### src/rtl/sys_tx_control.sv
// Transmit sequencer: holds one reg-file byte and one ALU word,
// arbitrates round-robin and serialises bytes into the TX FIFO.
module sys_tx_control #(
    parameter int width = 8
) (
    input  logic               CLK,
    input  logic               Reset,
    input  logic [width-1:0]   RdData,
    input  logic               RdData_Valid,
    input  logic [2*width-1:0] ALU_OUT,
    input  logic               ALU_Valid,
    input  logic               FIFO_Full,
    output logic [width-1:0]   FIFO_WrData,
    output logic               FIFO_WrEN,
    output logic               Busy,
    output logic               Drop_Err
);

    typedef enum logic [1:0] {
        IDLE,
        SEND_RD,
        SEND_ALU_LO,
        SEND_ALU_HI
    } state_t;

    state_t             state;
    logic               rd_pend;
    logic               alu_pend;
    logic [width-1:0]   rd_hold;
    logic [2*width-1:0] alu_hold;
    logic               last_alu;

    logic rd_rel;
    logic alu_rel;
    logic rd_acc;
    logic alu_acc;
    logic rd_drop;
    logic alu_drop;

    assign FIFO_WrEN = (state != IDLE) && !FIFO_Full;
    assign Busy      = (state != IDLE) || rd_pend || alu_pend;

    // A slot frees on the edge its last byte is written, so a strobe
    // landing on that same edge may refill it.
    assign rd_rel   = (state == SEND_RD) && FIFO_WrEN;
    assign alu_rel  = (state == SEND_ALU_HI) && FIFO_WrEN;
    assign rd_acc   = !rd_pend || rd_rel;
    assign alu_acc  = !alu_pend || alu_rel;
    assign rd_drop  = RdData_Valid && !rd_acc;
    assign alu_drop = ALU_Valid && !alu_acc;

    always_comb begin
        FIFO_WrData = '0;
        unique case (state)
            SEND_RD:     FIFO_WrData = rd_hold;
            SEND_ALU_LO: FIFO_WrData = alu_hold[width-1:0];
            SEND_ALU_HI: FIFO_WrData = alu_hold[2*width-1:width];
            default:     FIFO_WrData = '0;
        endcase
    end

    always_ff @(posedge CLK or negedge Reset) begin
        if (!Reset) begin
            state    <= IDLE;
            rd_pend  <= 1'b0;
            alu_pend <= 1'b0;
            rd_hold  <= '0;
            alu_hold <= '0;
            last_alu <= 1'b1;
            Drop_Err <= 1'b0;
        end else begin
            Drop_Err <= rd_drop || alu_drop;

            if (RdData_Valid && rd_acc) begin
                rd_hold <= RdData;
                rd_pend <= 1'b1;
            end else if (rd_rel) begin
                rd_pend <= 1'b0;
            end

            if (ALU_Valid && alu_acc) begin
                alu_hold <= ALU_OUT;
                alu_pend <= 1'b1;
            end else if (alu_rel) begin
                alu_pend <= 1'b0;
            end

            // last_served only moves when both sources contend
            unique case (state)
                IDLE: begin
                    if (rd_pend && alu_pend) begin
                        if (last_alu) begin
                            state    <= SEND_RD;
                            last_alu <= 1'b0;
                        end else begin
                            state    <= SEND_ALU_LO;
                            last_alu <= 1'b1;
                        end
                    end else if (rd_pend) begin
                        state <= SEND_RD;
                    end else if (alu_pend) begin
                        state <= SEND_ALU_LO;
                    end
                end
                SEND_RD: begin
                    if (FIFO_WrEN) state <= IDLE;
                end
                SEND_ALU_LO: begin
                    if (FIFO_WrEN) state <= SEND_ALU_HI;
                end
                SEND_ALU_HI: begin
                    if (FIFO_WrEN) state <= IDLE;
                end
                default: state <= IDLE;
            endcase
        end
    end

endmodule

### config.mk
export PLATFORM = ihp-sg13g2
export DESIGN_NAME = sys_tx_control
export DESIGN_NICKNAME = d
export VERILOG_FILES = /design/src/rtl/sys_tx_control.sv
export SDC_FILE = /design/constraint.sdc
export NUM_CORES = 1
export LEC_CHECK = 0
export BUFFER_PORTS_ARGS = -buffer_cell sg13g2_buf_2
export CAP_MARGIN = 20
export CORE_MARGIN = 18
export CORE_UTILIZATION = 45
export CTS_BUF_LIST = sg13g2_buf_2
export DETAILED_ROUTE_END_ITERATION = 12
export GPL_TIMING_DRIVEN = 0
export PLACE_DENSITY = 0.83
export SYNTH_ARGS = -nofsm -noshare
export SYNTH_HDL_FRONTEND = slang
export SYNTH_SLANG_ARGS = --single-unit
export TNS_END_PERCENT = 10
### constraint.sdc
create_clock -name CLK -period 1.9 [get_ports CLK]
set_input_delay 0.095 -clock CLK [delete_from_list [all_inputs] [get_ports CLK]]
set_output_delay 0.095 -clock CLK [all_outputs]
set_load 0.02 [all_outputs]
**Word-level counts from Yosys, hierarchy flattened**

Index checks and enable logic that the tools add are counted.

- Equality and inequality tests: 6
- Multiplexer cells: 13
- Reduce and logical (&&, ||, !) cells: 25

Operator list:

| kind | count |
|---|---|
| case mux 8 bit (3 select lines) | 1 |
| 2-to-1 mux 2 bit | 6 |
| logical AND 1 bit | 8 |
| case mux 2 bit (3 select lines) | 1 |
| nonzero test 2 bit | 3 |
| logical NOT 1 bit | 5 |
| logical OR 1 bit | 5 |
| 2-to-1 mux 1 bit | 5 |
| == test 2 bit, second input constant | 2 |
| inequality test 4 bit, second input constant | 1 |
| AND reduction 3 bit | 1 |
| == test 2 x 1 -> 1 bit, second input constant | 1 |
| logical NOT 2 bit | 1 |
| inequality test 2 x 1 -> 1 bit, second input constant | 1 |
| inequality test 2 bit, second input constant | 1 |
| AND reduction 2 bit | 1 |
| OR reduction 2 bit | 1 |

- Register bits: 30
- Input bits: 29
- Output and inout port bits: 11

**Longest topological paths before layout**

Gate-level depths: netlist of the first run.

- Depth in word-level cells: 7
- Mapped depth: 5

**Worst setup path after synthesis of the first run**

Ideal clock, no wire load.

- Kind: reg2reg
- From: register state[1]
- To: register alu_hold[10]
- Arrival: 0.874 ns
- Required time: 1.778 ns
- Slack: 0.904 ns
- Cell stages (with the launch flop): 6
- Buffers on the path: 2
- Period minus slack after synthesis: 0.996 ns
- Cell sequence: dfrbpq_1 > buf_8 > nand3b_1 > a21oi_2 > buf_8 > mux2_1

- Longest elaborated chain between the ends: 5
- Elaborated cells on any way between the ends: 6
- Classes of those cells: 1 x eq/ne; 5 x reduce/logical

RTL lines:

| item | RTL line | source |
|---|---|---|
| start: declaration | 26 | `state_t state;` |
| start signal: assignment | 64 | `state <= IDLE;` |
| start signal: assignment | 93 | `state <= SEND_RD;` |
| start signal: assignment | 96 | `state <= SEND_ALU_LO;` |
| nonzero test 2 bit | 40 | `assign FIFO_WrEN = (state != IDLE) && !FIFO_Full;` |
| logical AND 1 bit | 40 |  |
| logical AND 1 bit * | 46 | `assign alu_rel = (state == SEND_ALU_HI) && FIFO_WrEN;` |
| logical OR 1 bit * | 48 | `assign alu_acc = !alu_pend \|\| alu_rel;` |
| logical AND 1 bit * | 81 | `if (ALU_Valid && alu_acc) begin` |
| end signal: assignment | 68 | `alu_hold <= '0;` |
| end signal: assignment | 82 | `alu_hold <= ALU_OUT;` |
| end: declaration | 30 | `logic [2*width-1:0] alu_hold;` |

Mark *: on every way between the ends. The rest lies on a longest branch, timed or not.
A chain may end at the register's enable or synchronous reset.

**Final worst setup path of the first run**

Same ends and word-level chain as after synthesis.

==> impl_metrics.env, run 1 <==
export IMPL_outcome="complete, no violations"
export IMPL_ys_types=19
export IMPL_critPathCaptureType="flip-flop"
export IMPL_drt_first_pass_iters=4
export IMPL_final_area_mm2=0.00308
export IMPL_final_common_cell="buf_2"
export IMPL_netlist_instances=115
export IMPL_dp_cells=163
export IMPL_cts_tree="built"
export IMPL_clkPwrFrac_pct=9.3
export IMPL_fin_cells=174
export IMPL_seq_power_share_pct=55.4
export IMPL_grt_pass1_wl_mm=7.55
export IMPL_fin_setup_tns_ns=0
export IMPL_synth_compound_area_share_pct=6.92
export IMPL_peakVddDrop_v=0.00331
export IMPL_fp_coreArea_mm2=0.00538
export IMPL_vias=1001
export IMPL_cp_required_ns=2.01
export IMPL_cts_hold_buffers_added=0
export IMPL_nets=203
export IMPL_dieArea_mm2=0.0124
export IMPL_wirelength_mm=4.80
export IMPL_grt_max_degree=9
export IMPL_drc=0
export IMPL_yosys_area_share_simple_pct=6.79
export IMPL_path_class="reg2reg"
export IMPL_syn_area_per_cell_um2=22.3
export IMPL_layout_drive_gt1_share_pct=29.9
export IMPL_yosys_warnings=1
export IMPL_die_y_um=111
export IMPL_routedWlPerCell_um=27.6
export IMPL_rows=19
export IMPL_pwr_share_comb_pct=35.3
export IMPL_layout_common_cells="48 x buf_2, 32 x mux2_1, 30 x dfrbpq_1"
export IMPL_drv_slew=0
export IMPL_max_freq_mhz=637
export IMPL_path_clk_slew_ns=0.05
export IMPL_top_level_ports=40
export IMPL_leakage_nw=163
export IMPL_p_sw_w=0.000636
export IMPL_synthTopCellsByArea="dfrbpq_1 57%, mux2_1 23%, a22oi_1 3.4%"
export IMPL_critical_path_reg2reg_endpoint="alu_hold[10]"
export IMPL_portBuffers=39
export IMPL_viasPerCell=5.75
export IMPL_hp_class="in2reg"
export IMPL_clock_skew_ns=0.00917
export IMPL_swShare_pct=25.7
export IMPL_r2r_start="state[1]"
export IMPL_grt_pass1_vias=1112
export IMPL_yosysSeqAreaShare_pct=57.3
export IMPL_fin_crit_sh_pct=82.6
export IMPL_crit_fanout=8
export IMPL_ys_ff_latch=30
export IMPL_synth_comb_area_leader="multiplexers"
export IMPL_clockBufferDepth=2
export IMPL_period_needed_ns=1.57
export IMPL_min_to="alu_pend"
export IMPL_drv_cap=0
export IMPL_setup_slack_ns=0.331
export IMPL_postPlaceCellArea_mm2=0.00298
export IMPL_dpl_hpwl_mm=3.79
export IMPL_yosys_area_share_xor_xnor_pct=0.566
export IMPL_h_tree_depth=3
export IMPL_num_tap_cells=0
export IMPL_reg2reg_slack_ns=0.33
export IMPL_r2r_cells=7
export IMPL_ctsResizeCount=0
export IMPL_place_worst_setup_slack_ns=0.341
export IMPL_cts_sinks=30
export IMPL_clockRootBuffer="buf_2"
export IMPL_synth_nets=144
export IMPL_grt_total_usage_pct=5.84
export IMPL_gp_congestion=0.506
export IMPL_powerDensity_mw_per_mm2=805
export IMPL_tightest_slew_ns=0.365
export IMPL_area_growth_pct=20.0
export IMPL_synth_cell_area_mm2=0.00256
export IMPL_cts_setup_buffers=0
export IMPL_drt_initial_drc_count=58
export IMPL_slew_headroom_pct=85.4
export IMPL_min_path_cells=2
export IMPL_cts_made_buffers=9
export IMPL_muxShareOfSynthArea_pct=22.6
export IMPL_grt_overflow_total=0
export IMPL_initial_core_util_pct=47.7
export IMPL_antenna_left=0
export IMPL_yosys_area_top_type="dfrbpq_1"
export IMPL_rsz0062_at_grt="no"
export IMPL_hp_start="ALU_Valid"
export IMPL_critPathArrivalTime_ns=1.68
export IMPL_synth_top_area_share_pct=57.3
export IMPL_die_x_um=111
export IMPL_internal_power_w=0.00184
export IMPL_setup_violations=0
export IMPL_antenna_found_initial=0
export IMPL_diodes=0
export IMPL_startpoint_type="flip-flop"
export IMPL_drv_fanout=0
export IMPL_insertion_delay_ns=0.23
export IMPL_finalHoldViolations=0
==> metal layers <==
| metal | vias up | track usage [%] | wire, µm |
|---|---|---|---|
| Metal5 | - | 0 | 0 |
| Metal4 | 0 | 0 | 45 |
| Metal3 | 17 | 7.86 | 1920 |
| Metal2 | 443 | 16.7 | 2830 |
| Metal1 | 541 | - | - |
==> worst max-delay path, stage by stage, from the launching register on <==
cell and delay, ns:
dfrbpq_1 0.20, buf_8 0.07, buf_1 0.14, nand3b_1 0.19, a21oi_2 0.26, buf_8 0.14
buf_1 0.22, mux2_1 0.22
==> cell families (layout without fill, tap and decap cells) <==
group | after synthesis | count (layout)
AOI/OAI and AO/OA | 17 | 17
xor gates and xnor gates | 1 | 1
buffers and inverters | 16 | 75
DFF | 30 | 30
muxes | 32 | 32
and+or+nand+nor | 19 | 19
==> cell usage after synthesis, drive strengths merged <==
cell    count
mux2       32
dfrbpq     30
inv        10
a22oi       8
buf         6
a21oi       5
nand2b      5
nor2        4
nor2b       3
o21ai       3
nand2       2
nand3b      2
a21o        1
and2        1
nand3       1
or4         1
xnor2       1
==> layout make-up <==
| type | instances | area, µm² |
|---|---|---|
| fillers | 295 | 2300 |
| flip-flops and latches | 30 | 1470 |
| multi-input cells | 69 | 947 |
| repair buffers | 48 | 419 |
| plain buffers | 6 | 92.5 |
| clock buffers | 9 | 81.6 |
| inverters | 10 | 54.4 |
| clock inverters | 2 | 10.9 |
==> worst max-delay path by stage <==
stage / start / to / slack (ns) / cells past startpoint
floorplan: state[1] / alu_hold[10] / 0.90 / 5
global placement: state[1] / alu_hold[6] / 0.80 / 5
detailed placement: state[1] / alu_hold[10] / 0.34 / 7
CTS: state[1] / alu_hold[10] / 0.33 / 7
global route: state[1] / alu_hold[4] / 0.22 / 7
finish: state[1] / alu_hold[10] / 0.33 / 7
==> sequential cells by signal, indices dropped and copies added (netlist names) <==
signal and flops:
alu_hold 16, rd_hold 8, state 2, Drop_Err 1, alu_pend 1, last_alu 1
rd_pend 1
==> through the flow <==
stage	util [%]	hold WS, ns	power [W]
global placement	54.3	0.274	0.00221
CTS	57.2	0.0259	0.00249
finish	57.2	0.0352	0.00248
detailed placement	55.5	0.274	0.00227
floorplan	-	0.192	0.00198
global route	57.2	0.000254	0.00262
==> power by group through the flow <==
stage | clock network, W | logic (W) | registers (W)
finish | 0.000231 | 0.000874 | 0.00137
global route | 0.000264 | 0.000958 | 0.00140
CTS | 0.000235 | 0.000885 | 0.00137
detailed placement | 0 | 0.000884 | 0.00138
global placement | 0 | 0.000845 | 0.00137
floorplan | 0 | 0.000632 | 0.00135
(Power assumes the default switching activity.)
==> run 2: changes to the inputs <==
--- a/config.mk
+++ b/config.mk
@@ -12,7 +12,7 @@
 export CTS_BUF_LIST = sg13g2_buf_2
 export DETAILED_ROUTE_END_ITERATION = 12
 export GPL_TIMING_DRIVEN = 0
-export PLACE_DENSITY = 0.83
+export PLACE_DENSITY = 0.85
 export SYNTH_ARGS = -nofsm -noshare
 export SYNTH_HDL_FRONTEND = slang
 export SYNTH_SLANG_ARGS = --single-unit
==> constraint.sdc (replaced) <==
create_clock -name CLK -period 1.41 [get_ports CLK]
set_input_delay 0.0705 -clock CLK [delete_from_list [all_inputs] [get_ports CLK]]
set_output_delay 0.0705 -clock CLK [all_outputs]
set_load 0.02 [all_outputs]
==> impl_metrics.env, run 2 (synthesized netlist as in run 1, its figures left out) <==
export IMPL_fin_cells=178
export IMPL_critPathArrivalTime_ns=1.40
export IMPL_clockRootBuffer="buf_2"
export IMPL_drv_cap=0
export IMPL_regMostFlops="alu_hold"
export IMPL_leakage_nw=162
export IMPL_critPathCaptureType="flip-flop"
export IMPL_seq_power_share_pct=55.3
export IMPL_swShare_pct=25.5
export IMPL_layout_drive_gt1_share_pct=30.3
export IMPL_path_clk_slew_ns=0.05
export IMPL_top_level_ports=40
export IMPL_grt_total_usage_pct=5.59
export IMPL_peakVddDrop_v=0.0124
export IMPL_crit_chain="buf_8 > buf_1 > nand3b_1 > a21oi_2 > buf_8 > buf_2 > mux2_1"
export IMPL_clock_skew_ns=0.00781
export IMPL_reg_largest_list="alu_hold (16), rd_hold (8), state (2)"
export IMPL_crit_path_max_incr_delay_ns=0.20
export IMPL_tightest_slew_ns=0.318
export IMPL_final_area_mm2=0.00314
export IMPL_cp_required_ns=1.52
export IMPL_rows=19
export IMPL_clkPwrFrac_pct=9.2
export IMPL_path_delay_family="buffers and inverters"
export IMPL_routedWlPerCell_um=25.7
export IMPL_grt_pass1_vias=1091
export IMPL_min_path_cells=2
export IMPL_fin_crit_sh_pct=91.7
export IMPL_area_growth_pct=22.3
export IMPL_powerDensity_mw_per_mm2=1070
export IMPL_crit_fanout=8
export IMPL_postPlaceCellArea_mm2=0.00298
export IMPL_viasPerCell=5.52
export IMPL_rsz0062_at_grt="no"
export IMPL_dp_cells=163
export IMPL_cpMostUsedCell="buf_8"
export IMPL_portBuffers=39
export IMPL_period_needed_ns=1.29
export IMPL_num_tap_cells=0
export IMPL_drc=0
export IMPL_critPathBufInv=4
export IMPL_drt_first_pass_iters=4
export IMPL_insertion_delay_ns=0.23
export IMPL_nets=207
export IMPL_grt_overflow_total=0
export IMPL_fp_coreArea_mm2=0.00538
export IMPL_path_class="reg2reg"
export IMPL_cts_made_buffers=9
export IMPL_p_sw_w=0.000854
export IMPL_startpoint_type="flip-flop"
export IMPL_initial_core_util_pct=47.7
export IMPL_dieArea_mm2=0.0124
export IMPL_slew_headroom_pct=87.3
export IMPL_drt_initial_drc_count=28
export IMPL_h_tree_depth=3
export IMPL_gp_congestion=0.486
export IMPL_layout_common_cells="50 x buf_2, 32 x mux2_1, 30 x dfrbpq_1"
export IMPL_r2r_cells=7
export IMPL_dpl_hpwl_mm=3.72
export IMPL_grt_pass1_wl_mm=7.24
export IMPL_largest_reg_flops=16
export IMPL_grt_max_degree=9
export IMPL_drv_fanout=0
export IMPL_die_y_um=111
export IMPL_final_common_cell="buf_2"
export IMPL_slowest_stage="dfrbpq_1"
export IMPL_cts_tree="built"
export IMPL_pwr_share_comb_pct=35.5
export IMPL_vias=982
export IMPL_hp_class="in2reg"
export IMPL_drv_slew=0
export IMPL_wirelength_mm=4.57
export IMPL_internal_power_w=0.00249
export IMPL_diodes=0
export IMPL_power_w=0.00334
export IMPL_max_freq_mhz=773
export IMPL_antenna_left=0
export IMPL_antenna_found_initial=0
export IMPL_cts_sinks=30
export IMPL_timing_critical_path_depth=7
export IMPL_outcome="complete, no violations"
export IMPL_clockBufferDepth=2
export IMPL_finalHoldViolations=0
export IMPL_die_x_um=111
export IMPL_setup_violations=0
## run 2: worst paths after layout
check,startpoint,to,slack [ns]
setup reg to reg,state[1],alu_hold[15],0.12
max in group asynchronous,Reset,rd_hold[2],1.00
min in group asynchronous,Reset,alu_hold[6],0.33
setup / recovery,state[1],alu_hold[15],0.12
hold / removal,RdData_Valid,rd_pend,0.02
hold reg to reg,last_alu,last_alu,0.30
## run 2: area by class of cell
class / count / area (µm²)
Timing Repair Buffer: 52 / 479
Buffer: 6 / 92.5
Multi-Input combinational cell: 69 / 947
Fill cell: 276 / 2240
Sequential cell: 30 / 1470
Inverter: 10 / 54.4
Clock inverter: 2 / 10.9
Clock buffer: 9 / 81.6
## run 2: worst reg2reg max path: cells and delay by family (launching register included)
kind,cells,stage delay (ns)
multiplexers,1,0.20
AO/OA/AOI/OAI,1,0.14
AND/OR/NAND/NOR,1,0.18
flip-flops,1,0.20
buffers and inverters,4,0.44
## run 2: routing by layer
layer | global-route usage, % | routed length, µm
Metal2 | 16.0 | 2790
Metal3 | 7.45 | 1740
Metal4 | 0 | 51
Metal5 | 0 | 0
## run 2: metrics by stage
step	TNS (ns)	hold slack (ns)	utilization, %	setup slack [ns]
final	0	0.0240	58.3	0.117
after global routing	0	0.000390	58.3	0.00322
after global placement	0	0.248	54.3	0.316
after CTS	0	0.0150	57.3	0.0156
after detailed placement	-0.950	0.257	55.5	-0.133
after floorplan	0	0.167	-	0.414
## run 2: power groups by stage
stage	Clock, W	Combinational (W)	Sequential, W
2_1_floorplan	0	0.000852	0.00182
3_3_place_gp	0	0.00113	0.00185
3_5_place_dp	0	0.00118	0.00187
4_1_cts	0.000313	0.00119	0.00185
5_1_grt	0.000349	0.00129	0.00189
6_report	0.000307	0.00119	0.00185
## run 2: timing repair
| item | 4_1_cts | 5_1_grt |
|---|---|---|
| pin swaps | 1 | 0 |
| hold buffers | 0 | 3 |
| endpoints found under the setup margin | 8 | 13 |
| setup buffers | 1 | 0 |
| gates resized for setup | 0 | 2 |
| hold endpoints to repair | 0 | 3 |
